==> src/rtl/cpu_pkg.sv <==
// cpu_pkg: shared definitions for the fetch/PC unit and its helpers.
//   - 4-bit opcode encodings (instr[15:12]) and the HLT instruction word
//   - branch condition-code encodings (instr[11:9])
//   - flag bit positions inside the {Z,V,N} vector
//   - fetch FSM state enum and the reset PC
//   - branch_offset(): sign-extended, word-scaled branch displacement
package cpu_pkg;

    localparam logic [3:0] OP_ADD  = 4'h0;
    localparam logic [3:0] OP_SUB  = 4'h1;
    localparam logic [3:0] OP_B    = 4'hC;
    localparam logic [3:0] OP_BR   = 4'hD;
    localparam logic [3:0] OP_PCS  = 4'hE;
    localparam logic [3:0] OP_HLT  = 4'hF;

    // Fed to the decoder whenever no live instruction is present; HLT
    // asserts no RegWrite, so it is a safe bubble.
    localparam logic [15:0] INSTR_HLT = {OP_HLT, 12'h000};

    localparam logic [15:0] RESET_PC = 16'h0000;

    localparam logic [2:0] CC_NE  = 3'b000;
    localparam logic [2:0] CC_EQ  = 3'b001;
    localparam logic [2:0] CC_GT  = 3'b010;
    localparam logic [2:0] CC_LT  = 3'b011;
    localparam logic [2:0] CC_GE  = 3'b100;
    localparam logic [2:0] CC_LE  = 3'b101;
    localparam logic [2:0] CC_OVF = 3'b110;
    localparam logic [2:0] CC_UNC = 3'b111;

    // Positions inside the {Z,V,N} flag vector.
    localparam int unsigned FLAG_Z = 2;
    localparam int unsigned FLAG_V = 1;
    localparam int unsigned FLAG_N = 0;

    typedef enum logic [1:0] {
        StFetch  = 2'b00,
        StWait   = 2'b01,
        StHalted = 2'b10
    } fetch_state_e;

    // sext(imm9) << 1, as a 16-bit two's-complement offset.
    function automatic logic [15:0] branch_offset(input logic [8:0] imm);
        return {{6{imm[8]}}, imm, 1'b0};
    endfunction

endpackage

==> src/rtl/branch_cond.sv <==
// branch_cond: evaluates a 3-bit branch condition code against the flags.
// Ports:
//   ccc   [2:0] in  : condition code from instr[11:9]
//   flags [2:0] in  : registered {Z,V,N}
//   taken       out : condition holds
module branch_cond
    import cpu_pkg::*;
(
    input  logic [2:0] ccc,
    input  logic [2:0] flags,
    output logic       taken
);

    logic z;
    logic v;
    logic n;

    assign z = flags[FLAG_Z];
    assign v = flags[FLAG_V];
    assign n = flags[FLAG_N];

    always_comb begin
        taken = 1'b0;
        unique case (ccc)
            CC_NE:  taken = !z;
            CC_EQ:  taken = z;
            CC_GT:  taken = !z && !n;
            CC_LT:  taken = n;
            CC_GE:  taken = z || (!z && !n);
            CC_LE:  taken = n || z;
            CC_OVF: taken = v;
            CC_UNC: taken = 1'b1;
            default: taken = 1'b0;
        endcase
    end

endmodule

==> src/rtl/fetch_pc_unit.sv <==
// fetch_pc_unit: program counter, instruction fetch FSM and flag register.
// Build option: define FETCH_IMEM_WAIT_EN to honour imem_ready and use the
// WAIT state; otherwise imem_ready is ignored and one instruction is
// fetched every cycle.
// Ports:
//   clk, rst_n           : clock, asynchronous active-low reset
//   imem_addr/req        : fetch address (= PC) and request
//   imem_rdata/ready     : fetched word and its valid strobe
//   instr/instr_valid    : instruction to decoder and its liveness
//   branch_in/jump_in/hlt_in : decoder control
//   rs_data              : register-indirect branch target
//   flags_in/flags_we    : ALU {Z,V,N} and per-bit write enables
//   pc_plus2             : PC+2 for PCS writeback
//   halted               : core stopped
module fetch_pc_unit
    import cpu_pkg::*;
(
    input  logic        clk,
    input  logic        rst_n,
    output logic [15:0] imem_addr,
    output logic        imem_req,
    input  logic [15:0] imem_rdata,
    input  logic        imem_ready,
    output logic [15:0] instr,
    output logic        instr_valid,
    input  logic        branch_in,
    input  logic        jump_in,
    input  logic        hlt_in,
    input  logic [15:0] rs_data,
    input  logic [2:0]  flags_in,
    input  logic [2:0]  flags_we,
    output logic [15:0] pc_plus2,
    output logic        halted
);

    fetch_state_e state_q, state_d;
    logic [15:0]  pc_q, pc_d;
    logic [2:0]   flags_q, flags_d;
    logic         ready_eff;
    logic         taken;

`ifdef FETCH_IMEM_WAIT_EN
    assign ready_eff = imem_ready;
`else
    logic unused_imem_ready;
    assign unused_imem_ready = imem_ready;
    assign ready_eff = 1'b1;
`endif

    assign imem_req    = (state_q != StHalted);
    assign imem_addr   = pc_q;
    assign halted      = (state_q == StHalted);
    assign instr_valid = ready_eff && (state_q != StHalted);
    assign instr       = instr_valid ? imem_rdata : INSTR_HLT;
    assign pc_plus2    = pc_q + 16'd2;

    // Uses flags_q, so a flag write in this cycle cannot affect this branch.
    branch_cond u_branch_cond (
        .ccc   (instr[11:9]),
        .flags (flags_q),
        .taken (taken)
    );

    always_comb begin
        state_d = state_q;
        pc_d    = pc_q;
        flags_d = flags_q;
        case (state_q)
            StFetch, StWait: begin
                if (instr_valid) begin
                    flags_d = (flags_we & flags_in) | (~flags_we & flags_q);
                    if (hlt_in) begin
                        state_d = StHalted;
                    end else begin
                        state_d = StFetch;
                        if (branch_in && taken) begin
                            pc_d = jump_in ? rs_data
                                           : pc_plus2 + branch_offset(instr[8:0]);
                        end else begin
                            pc_d = pc_plus2;
                        end
                    end
                end else begin
`ifdef FETCH_IMEM_WAIT_EN
                    state_d = StWait;
`else
                    state_d = StFetch;
`endif
                end
            end
            StHalted: begin
                state_d = StHalted;
            end
            default: begin
                state_d = StFetch;
            end
        endcase
    end

    always_ff @(posedge clk or negedge rst_n) begin
        if (!rst_n) begin
            state_q <= StFetch;
            pc_q    <= RESET_PC;
            flags_q <= 3'b000;
        end else begin
            state_q <= state_d;
            pc_q    <= pc_d;
            flags_q <= flags_d;
        end
    end

endmodule

==> config.mk <==
export PLATFORM = asap7
export DESIGN_NAME = fetch_pc_unit
export DESIGN_NICKNAME = d
export VERILOG_FILES = /design/src/rtl/cpu_pkg.sv /design/src/rtl/branch_cond.sv /design/src/rtl/fetch_pc_unit.sv
export SDC_FILE = /design/constraint.sdc
export NUM_CORES = 1
export LEC_CHECK = 0
export ABC_AREA = 1
export CAP_MARGIN = 15
export CORE_MARGIN = 3
export CORE_UTILIZATION = 54
export CORNER = BC
export CTS_BUF_LIST = BUFx4_ASAP7_75t_R BUFx8_ASAP7_75t_R
export DETAILED_ROUTE_END_ITERATION = 16
export DONT_BUFFER_PORTS = 1
export HOLD_SLACK_MARGIN = 10.0
export PLACE_DENSITY = 0.72
export SLEW_MARGIN = 20
export SYNTH_ARGS = -nofsm -noshare
export SYNTH_HDL_FRONTEND = slang
export SYNTH_SLANG_ARGS = --single-unit
==> constraint.sdc <==
# times in ps, capacitances in fF
create_clock -name clk -period 400 [get_ports clk]
set_input_delay 80 -clock clk [delete_from_list [all_inputs] [get_ports clk]]
set_output_delay 80 -clock clk [all_outputs]
set_load 1 [all_outputs]
==> results of run 1 <==
==> layout make-up <==
type / count / area [sq um]
Fill cell: 416 / 26.96
Inverter: 47 / 2.202
Clock buffer: 3 / 0.3062
Timing Repair Buffer: 2 / 0.1750
Tie cell: 20 / 0.8748
Tap cell: 60 / 1.750
Sequential cell: 20 / 7.582
Clock inverter: 1 / 0.07290
Multi-Input combinational cell: 250 / 28.31
==> final timing paths <==
check	start	to	slack, ps	cells past startpoint
worst min register to register	imem_addr[7]$_DFFE_PN0P_	imem_addr[7]$_DFFE_PN0P_	42	1
worst max register to register	state_q[1]$_DFF_PN0_	imem_addr[11]$_DFFE_PN0P_	66	9
min in group clk	rs_data[11]	imem_addr[11]$_DFFE_PN0P_	42	2
max in group asynchronous	rst_n	imem_addr[9]$_DFFE_PN0P_	367	0
worst min-delay path	rst_n	flags_q[0]$_DFFE_PN0P_	20	0
worst max-delay path	state_q[1]$_DFF_PN0_	imem_addr[11]$_DFFE_PN0P_	66	9
==> worst max-delay path: stages, from the launching register on <==
cell and delay, ps:
DFFASRHQNx1_ASAP7_75t_R 84, AND2x2_ASAP7_75t_R 51, INVx1_ASAP7_75t_R 44, XOR2x2_ASAP7_75t_R 39, NOR2x1_ASAP7_75t_R 14, NAND3x1_ASAP7_75t_R 24
NAND2x1_ASAP7_75t_R 11, XOR2x2_ASAP7_75t_R 26, NAND2x1_ASAP7_75t_R 7, AOI22x1_ASAP7_75t_R 11
==> Yosys cell counts <==
cell type and instances:
INVx1_ASAP7_75t_R 37, NAND2x1_ASAP7_75t_R 35, XOR2x2_ASAP7_75t_R 26, OAI21x1_ASAP7_75t_R 25, AO21x1_ASAP7_75t_R 24, NOR2x1_ASAP7_75t_R 24
AND2x2_ASAP7_75t_R 20, DFFASRHQNx1_ASAP7_75t_R 20, OA21x2_ASAP7_75t_R 17, AOI21x1_ASAP7_75t_R 16, INVx2_ASAP7_75t_R 10, BUFx2_ASAP7_75t_R 9
NAND2x2_ASAP7_75t_R 8, NOR2x2_ASAP7_75t_R 8, AND3x1_ASAP7_75t_R 7, AOI22x1_ASAP7_75t_R 6, NAND3x1_ASAP7_75t_R 6, OR2x2_ASAP7_75t_R 4
AO32x1_ASAP7_75t_R 3, AOI221x1_ASAP7_75t_R 3, MAJx2_ASAP7_75t_R 3, NOR3x1_ASAP7_75t_R 3, AND4x1_ASAP7_75t_R 2, FAx1_ASAP7_75t_R 2
OA211x2_ASAP7_75t_R 2, OR3x1_ASAP7_75t_R 2, AO221x1_ASAP7_75t_R 1, BUFx4f_ASAP7_75t_R 1, OA22x2_ASAP7_75t_R 1, TIEHIx1_ASAP7_75t_R 1
XNOR2x2_ASAP7_75t_R 1, XOR2x1_ASAP7_75t_R 1
==> stage by stage <==
stage / std cells / util, % / power [W]
2_1_floorplan: 347 / - / 0.0002263
3_3_place_gp: 399 / 59.94 / 0.0002396
3_5_place_dp: 399 / 59.94 / 0.0002406
4_1_cts: 403 / 60.49 / 0.0002852
5_1_grt: 403 / 60.49 / 0.0002939
6_report: 403 / 60.49 / 0.0002830
==> metal layers <==
layer	part of all wire, %	vias up
M7	0	-
M6	0	0
M5	11	0
M4	14	63
M3	44	181
M2	31	1508
M1	-	1077
==> cell families after synthesis <==
kind of cell	Yosys count	synth area share [%]
buf+inv	57	7.643
flops	20	19.48
xor+xnor	28	11.58
compound gates	98	28.21
fa+ha+maj	5	2.061
simple gates	119	30.91
other cells	1	0.1124
==> where the power goes <==
part	total, W	internal (W)	switching (W)
combinational	0.000148	0.0000590	0.0000887
clock	0.0000461	0.0000194	0.0000266
sequential	0.0000892	0.0000747	0.0000145
total	0.000283	0.000153	0.000130
==> cell usage in the layout, fill, tap and decap left out, drive strengths merged, types with 4 or more instances in the layout <==
cell type | netlist | final
INV | 47 | 48
NAND2 | 43 | 43
NOR2 | 32 | 32
XOR2 | 27 | 27
OAI21 | 25 | 25
AO21 | 24 | 24
AND2 | 20 | 20
DFFASRHQN | 20 | 20
TIEHI | 1 | 20
OA21 | 17 | 17
AOI21 | 16 | 16
AND3 | 7 | 7
NAND3 | 6 | 6
AOI22 | 6 | 6
BUF | 10 | 5
OR2 | 4 | 4
==> flip-flops by register name, summed over array words and instances (netlist names) <==
name,flops
imem_addr,16
flags_q,3
state_q,1
==> flow_metrics.tcl, run 1 <==
set metrics [dict create \
    netlist_instances 328 \
    cts_sinks 20 \
    dpl_wire_length_um 865.6 \
    netlist_top_cells_area "DFFASRHQNx1_ASAP7_75t_R 19%, XOR2x2_ASAP7_75t_R 11%, NAND2x1_ASAP7_75t_R 7.9%" \
    fin_hold_viols 0 \
    design.final.nets 390 \
    drt-total-wl_um 1013 \
    critical_path_peak_fanout 20 \
    end_kind "register" \
    setup_viol_count_final 0 \
    initial_core_util_pct 57.03 \
    timing.hold.ws_ps 19.58 \
    gp_congestion 0.5504 \
    yosys.cell_types.count 32 \
    n_diodes 0 \
    grt_start_max_net_pins 21 \
    tot_gr_track_use_pct 5.619 \
    first_global_vias 2650 \
    worst_skew_pair.late_latency_ps 40 \
    htree_num_levels 1 \
    avgRoutedWirePerCell_um 2.514 \
    layer_carrying_the_most_global_route_usage "M3" \
    avgSynthCellArea_sq_um 0.1186 \
    drcViolationCount 0 \
    die_height_um 14.49 \
    post_route_cells_drive_above_1_share_pct 30.90 \
    worst-setup-path-type "reg2reg" \
    drt-m2-wl_um 312 \
    synthDominantAreaCellType "DFFASRHQNx1_ASAP7_75t_R" \
    cts_root_buf "BUFx4_ASAP7_75t_R" \
    die_x_um 14.49 \
    final-max-slew-violation-count 0 \
    wire_length_of_the_first_global_routing_pass_um 1480 \
    placed_area_sq_um 40.90 \
    setup_tns_ps 0 \
    status "finished clean" \
    detailedPlace.worstSlack_ps 67.92 \
    clock_tree_from_tritoncts "built" \
    detail_route.first_pass.iterations 4 \
    postcts_resize_cnt 0 \
    post_cts_hold_buffer_count 0 \
    maxClockFrequency_mhz 2991 \
    numPortBuffers 0 \
    finalWorstPathRequiredPeriod_ps 334.4 \
    ys_seq_elements 20 \
    detail_route.iter0.violations 53 \
    cts_inserted_buffers 3 \
    cp_data_required_time_ps 427 \
    post_cts_setup_buffer_count 0 \
    routed-via-count 2829 \
    max_root_sink_buffers 2 \
    syn2layout_area_growth_pct 6.070 \
    fin_ws_ps 65.64 \
    core-area_sq_um 68.23 \
    grt_setup_unrepaired "no" \
    timing.final.crit_share_pct 83.59 \
    worst_clock_skew_ps 1.893 \
    final_area_sq_um 41.28 \
    power.ir.vdd_worst_mv 2.144 \
    worst_ep_arrival_time_ps 361 \
    ys_seq_area_share_pct 19.48 \
    synthesis.area_sq_um 38.91 \
    hold_path_class "in2async" \
    slew_headroom_pct 59.42 \
    die_area_sq_um 209.9 \
    power_density_nw_per_um2 6855 \
    synth.yosys.warnings 1 \
    detail_routed_via_count_per_cell 7.020 \
    cts.reportedPaths.clkPinSlew_ps 18 \
    m3RoutedLength_um 445 \
    use_m4_pct 4.092 \
    p_leak_nw 25.94 \
    globalRoutem3Util_pct 10.60 \
    maxCapViolations 0 \
    drt.antenna.violating_nets 0 \
    synth_largest_type_area_fraction_pct 19.48 \
    ios 95 \
    globalRoutem2Util_pct 9.772 \
    worst-slew-pin-transition_ps 129.8 \
    rows 30 \
    route.m4.wl_um 146 \
    grt_overflow_total 0 \
    worstSetupStartpointType "register" \
]
Note: power is estimated with default switching activity, not from simulation.
==> run 2: changes to the inputs <==
- PLACE_DENSITY: 0.72 -> 0.74
- clock period: 400 -> 285 ps (I/O delays scaled with it)
==> flow_metrics.tcl, run 2 (synthesized netlist as in run 1, its figures left out) <==
set metrics [dict create \
    net-switching-power_w 0.0001962 \
    comb_power_share_pct 55.9 \
    worst_ep_arrival_time_ps 232 \
    drt-total-wl_um 1095 \
    pwr-share-clk_pct 17.0 \
    critical_path.cell_chain "NOR2x2 -> NAND2x2 -> NOR2x2 -> NAND2x2 -> NOR2x2 -> XOR2x2 -> BUFx3" \
    grt_start_max_net_pins 21 \
    hold_path_class "in2reg" \
    die_x_um 14.49 \
    critical_path.top_delay_family "simple AND/OR/NAND/NOR gates" \
    detail_route.first_pass.iterations 4 \
    placed_cells 430 \
    fillerInstances 383 \
    worst_clock_skew_ps 2.333 \
    syn2layout_area_growth_pct 22.03 \
    tot_gr_track_use_pct 6.068 \
    timing.hold.ws_ps 19.23 \
    power.ir.vdd_worst_mv 3.738 \
    min_delay_worst_endpoint "imem_addr[11]$_DFFE_PN0P_" \
    worst-slew-pin-transition_ps 87.53 \
    timing.hold.worst_path_depth 2 \
    ios 95 \
    dpl_wire_length_um 915.1 \
    setup_viol_count_final 6 \
    grt_overflow_total 0 \
    sw_frac_of_total_pct 43.27 \
    worst_skew_pair.late_latency_ps 40 \
    drcViolationCount 0 \
    design.final.nets 448 \
    cp_data_required_time_ps 228 \
    critPathMaxStageDelay_ps 55 \
    timing.rr.end "imem_addr[11]$_DFFE_PN0P_" \
    numPortBuffers 0 \
    critical_hold_path_startpoint "rs_data[11]" \
    detail_route.iter0.violations 55 \
    wire_length_of_the_first_global_routing_pass_um 1614 \
    initial_core_util_pct 57.03 \
    path_buf_inv 1 \
    cell_internal_power_dissipation_w 0.0002572 \
    n_diodes 0 \
    htree_num_levels 1 \
    timing.final.crit_share_pct 101.5 \
    status "complete, but fails checks" \
    critical_path_peak_fanout 4 \
    total_power_w 0.0004535 \
    slew_headroom_pct 72.65 \
    max_ffs_per_register 16 \
    first_global_vias 2939 \
    grt_setup_unrepaired "yes" \
    drt.antenna.violating_nets 0 \
    max_root_sink_buffers 2 \
    maxClockFrequency_mhz 3457 \
    die_height_um 14.49 \
    r2r-start "imem_addr[1]$_DFFE_PN0P_" \
    most_common_library_cell_in_the_layout_ignoring_fill_and_taps "BUFx3_ASAP7_75t_R" \
    relative_contribution_of_sequential_cells_to_total_power_pct 27.1 \
    p_leak_nw 32.77 \
    detail_routed_via_count_per_cell 6.670 \
    rows 30 \
    critical-path-slowest-cell "DFFASRHQNx1_ASAP7_75t_R" \
    die_area_sq_um 209.9 \
    gp_congestion 0.5455 \
    cts_inserted_buffers 3 \
    end_kind "primary output" \
    finalWorstPathRequiredPeriod_ps 289.3 \
    cts_root_buf "BUFx4_ASAP7_75t_R" \
    worstSetupStartpointType "register" \
    timing.critical_path.mode_cell "NOR2x2_ASAP7_75t_R" \
    final_cell_mix "52 x BUFx3_ASAP7_75t_R, 34 x NAND2x1_ASAP7_75t_R, 33 x INVx1_ASAP7_75t_R, 26 x XOR2x2_ASAP7_75t_R, 25 x OAI21x1_ASAP7_75t_R" \
    post_route_cells_drive_above_1_share_pct 43.39 \
    cts.reportedPaths.clkPinSlew_ps 18 \
    core-area_sq_um 68.23 \
    violations "negative setup slack" \
    maxCapViolations 0 \
    setup_tns_ps -13.21 \
    cts_sinks 20 \
    regToRegSetupSlack_ps -2 \
    r2r.worst_path.cells 14 \
    power_density_nw_per_um2 9550 \
    clock_tree_from_tritoncts "built" \
    fin_hold_viols 0 \
    worst-setup-path-type "reg2out" \
    routed-via-count 3075 \
    avgRoutedWirePerCell_um 2.375 \
    fin_ws_ps -4.270 \
    instances_no_fill 461 \
    final-max-slew-violation-count 0 \
]
==> run 2: cell count changes in the layout (fill, tap and decap cells not counted), sizes merged <==
cell,delta
BUF,+59
INV,-1
==> run 2: layer usage <==
| metal | track usage (%) | up-vias | wire length (um) |
|---|---|---|---|
| M7 | 0 | - | 0 |
| M6 | 0 | 0 | 0 |
| M5 | 2.524 | 0 | 78 |
| M4 | 5.157 | 45 | 196 |
| M3 | 11.33 | 202 | 497 |
| M2 | 10.92 | 1639 | 323 |
| M1 | - | 1189 | - |
==> run 2: worst register-to-register path: cells and delay by family (launching register included) <==
kind / cells / stage delay [ps]
AO/OA/AOI/OAI: 5 / 67
XOR/XNOR: 1 / 26
adder cells (fa/ha/maj): 1 / 16
buffers and inverters: 2 / 39
flip-flops: 1 / 56
AND/OR/NAND/NOR: 5 / 72
==> run 2: per-stage QoR <==
step	setup slack, ps	util [%]	area (sq um)
2_1_floorplan	-6.626	-	39.89
3_3_place_gp	0.9069	64.25	43.84
3_5_place_dp	0.8520	64.25	43.84
4_1_cts	-2.484	65.96	45.01
5_1_grt	-10.38	69.59	47.49
6_report	-4.270	69.59	47.49
==> run 2: worst max path at each step <==
stage	startpoint	endpoint	slack (ps)	cells past startpoint
2_1_floorplan	state_q[1]$_DFF_PN0_	imem_addr[11]$_DFFE_PN0P_	-7	15
3_3_place_gp	imem_addr[1]$_DFFE_PN0P_	imem_addr[10]$_DFFE_PN0P_	0.9	11
4_1_cts	imem_addr[1]$_DFFE_PN0P_	imem_addr[15]$_DFFE_PN0P_	-2	16
5_1_grt	imem_addr[1]$_DFFE_PN0P_	imem_addr[15]$_DFFE_PN0P_	-10	15
6_report	imem_addr[1]$_DFFE_PN0P_	pc_plus2[11]	-4	7
3_5_place_dp	imem_addr[1]$_DFFE_PN0P_	imem_addr[15]$_DFFE_PN0P_	0.9	15
==> run 2: power by group through the flow <==
stage | logic [W] | clock network (W) | registers [W]
after floorplan | 0.000193 | 0 | 0.000124
after global placement | 0.000230 | 0 | 0.000126
after detailed placement | 0.000232 | 0 | 0.000126
after CTS | 0.000240 | 0.0000765 | 0.000123
after global routing | 0.000267 | 0.0000794 | 0.000124
final | 0.000254 | 0.0000769 | 0.000123
==> run 2: timing repair <==
action	CTS	global route
setup buffers	4	22
hold endpoints to repair	20	0
gates resized for setup	2	10
endpoints found under the setup margin	10	13
pin swaps	5	29
hold buffers	1	0
==> run 2: area by class of cell <==
class	count	area, sq um	share of cell area [%]
clock buffers	4	0.4811	1.013
inverters	47	2.260	4.759
multi-input cells	250	28.93	60.91
flip-flops and latches	20	7.582	15.97
well taps	60	1.750	3.684
tie cells	20	0.8748	1.842
repair buffers	60	5.613	11.82
==> run 3: changes to the inputs <==
- MAX_ROUTING_LAYER: unset -> M5
- SKIP_CTS_REPAIR_TIMING: unset -> 1
==> flow_metrics.tcl, run 3 (synthesized netlist as in run 1, its figures left out) <==
set metrics [dict create \
    worst_ep_arrival_time_ps 314 \
    pwr-share-clk_pct 17.6 \
    cp_data_required_time_ps 311 \
    n_diodes 0 \
    cell_internal_power_dissipation_w 0.0002498 \
    ios 95 \
    setup_viol_count_final 5 \
    worst_skew_pair.late_latency_ps 40 \
    status "complete, but fails checks" \
    fin_hold_viols 0 \
    routed-via-count 3000 \
    end_kind "register" \
    critical_path_peak_fanout 3 \
    finalWorstPathRequiredPeriod_ps 287.1 \
    power_density_nw_per_um2 9684 \
    die_x_um 14.49 \
    numPortBuffers 0 \
    maxClockFrequency_mhz 3483 \
    avgRoutedWirePerCell_um 2.393 \
    die_area_sq_um 209.9 \
    drt.antenna.violating_nets 0 \
    worst-setup-path-type "reg2reg" \
    htree_num_levels 1 \
    final-max-slew-violation-count 0 \
    most_common_library_cell_in_the_layout_ignoring_fill_and_taps "BUFx3_ASAP7_75t_R" \
    detail_routed_via_count_per_cell 6.742 \
    timing.final.crit_share_pct 100.7 \
    drcViolationCount 0 \
    cts_sinks 20 \
    hold_path_class "in2reg" \
    first_global_vias 2814 \
    grt_start_max_net_pins 21 \
    detail_route.first_pass.iterations 4 \
    cts_root_buf "BUFx4_ASAP7_75t_R" \
    maxCapViolations 0 \
    sw_frac_of_total_pct 43.53 \
    fillerInstances 404 \
    grt_setup_unrepaired "yes" \
    p_leak_nw 30.66 \
    post_route_cells_drive_above_1_share_pct 40.26 \
    design.final.nets 432 \
    regToRegSetupSlack_ps -2 \
    violations "negative setup slack" \
    syn2layout_area_growth_pct 17.42 \
    cts_inserted_buffers 3 \
    rows 30 \
    tot_gr_track_use_pct 7.740 \
    grt_overflow_total 0 \
    final_cell_mix "40 x BUFx3_ASAP7_75t_R, 35 x INVx1_ASAP7_75t_R, 34 x NAND2x1_ASAP7_75t_R, 26 x XOR2x2_ASAP7_75t_R, 25 x OAI21x1_ASAP7_75t_R" \
    fin_ws_ps -2.112 \
    gp_congestion 0.5812 \
    slew_headroom_pct 73.47 \
    relative_contribution_of_sequential_cells_to_total_power_pct 28.0 \
    dpl_wire_length_um 914.4 \
    timing.hold.ws_ps 18.67 \
    detail_route.iter0.violations 58 \
    net-switching-power_w 0.0001926 \
    clock_tree_from_tritoncts "built" \
    power.ir.vdd_worst_mv 3.245 \
    cts.reportedPaths.clkPinSlew_ps 19 \
    max_ffs_per_register 16 \
    comb_power_share_pct 54.3 \
    drt-total-wl_um 1065 \
    max_root_sink_buffers 2 \
    worstSetupStartpointType "register" \
    initial_core_util_pct 57.03 \
    detailedPlace.worstSlack_ps 1.626 \
    die_height_um 14.49 \
    worst_clock_skew_ps 2.234 \
    wire_length_of_the_first_global_routing_pass_um 1596 \
    worst-slew-pin-transition_ps 84.90 \
    core-area_sq_um 68.23 \
]
==> run 3: cell count changes in the layout (fill, tap and decap cells not counted), moves of 2 or more <==
cell	delta
BUFx3_ASAP7_75t_R	-12
BUFx6f_ASAP7_75t_R	-3
INVx2_ASAP7_75t_R	-3
INVx1_ASAP7_75t_R	+2
==> run 3: area by class of cell <==
class,count,area [sq um],area share (%)
Tap cell,60,1.750,3.829
Clock buffer,4,0.4811,1.053
Timing Repair Buffer,44,4.010,8.775
Multi-Input combinational cell,250,28.75,62.92
Tie cell,20,0.8748,1.914
Inverter,47,2.245,4.914
Sequential cell,20,7.582,16.59
==> run 3: metrics by stage <==
step           utilization [%]  total power, W  area [sq um]  TNS (ps)  std cells
6_report                 66.97       0.0004425         45.69    -4.830        445
5_1_grt                  66.97       0.0004581         45.69    -84.59        445
4_1_cts                  64.96       0.0004325         44.32    -14.61        434
3_5_place_dp             64.25       0.0003577         43.84         0        430
3_3_place_gp             64.25       0.0003553         43.84         0        430
2_1_floorplan                -       0.0003177         39.89    -13.13        347
==> run 3: path summary, 6_finish.rpt <==
path                       depth (start not counted)                      from                         to
min                                                2               rs_data[12]  imem_addr[12]$_DFFE_PN0P_
max                                               12  imem_addr[1]$_DFFE_PN0P_  imem_addr[10]$_DFFE_PN0P_
max reg2reg                                       12  imem_addr[1]$_DFFE_PN0P_  imem_addr[10]$_DFFE_PN0P_
min reg2reg                                        1  imem_addr[7]$_DFFE_PN0P_   imem_addr[7]$_DFFE_PN0P_
min in group asynchronous                          1                     rst_n     flags_q[2]$_DFFE_PN0P_
max in group asynchronous                          1                     rst_n   imem_addr[6]$_DFFE_PN0P_
==> run 3: per-layer routing <==
| metal | GRT usage, % | vias up | wire (um) | part of all wire, % |
|---|---|---|---|---|
| M1 | - | 1160 | - | - |
| M5 | 2.145 | 0 | 73 | 6.9 |
| M2 | 11.34 | 1610 | 330 | 31 |
| M6 | - | 0 | 0 | 0 |
| M4 | 4.503 | 49 | 181 | 17 |
| M3 | 11.24 | 181 | 480 | 45 |
| M7 | - | - | 0 | 0 |
==> run 3: power by group through the flow <==
| stage | Combinational, W | Sequential, W | Clock [W] |
|---|---|---|---|
| 6_report | 0.000240 | 0.000124 | 0.0000780 |
| 5_1_grt | 0.000254 | 0.000125 | 0.0000791 |
| 4_1_cts | 0.000232 | 0.000124 | 0.0000766 |
| 3_5_place_dp | 0.000232 | 0.000126 | 0 |
| 3_3_place_gp | 0.000230 | 0.000126 | 0 |
| 2_1_floorplan | 0.000193 | 0.000124 | 0 |
==> run 3: worst max-delay path, stage by stage (launching register included) <==
cell and delay [ps]:
DFFASRHQNx1_ASAP7_75t_R 56, BUFx3_ASAP7_75t_R 22, AND3x4_ASAP7_75t_R 19, FAx1_ASAP7_75t_R 17, INVx1_ASAP7_75t_R 17, FAx1_ASAP7_75t_R 27
NOR3x1_ASAP7_75t_R 18, AOI21x1_ASAP7_75t_R 19, NOR2x1_ASAP7_75t_R 12, OAI21x1_ASAP7_75t_R 14, XOR2x2_ASAP7_75t_R 22, AO21x1_ASAP7_75t_R 17
AOI22x1_ASAP7_75t_R 11
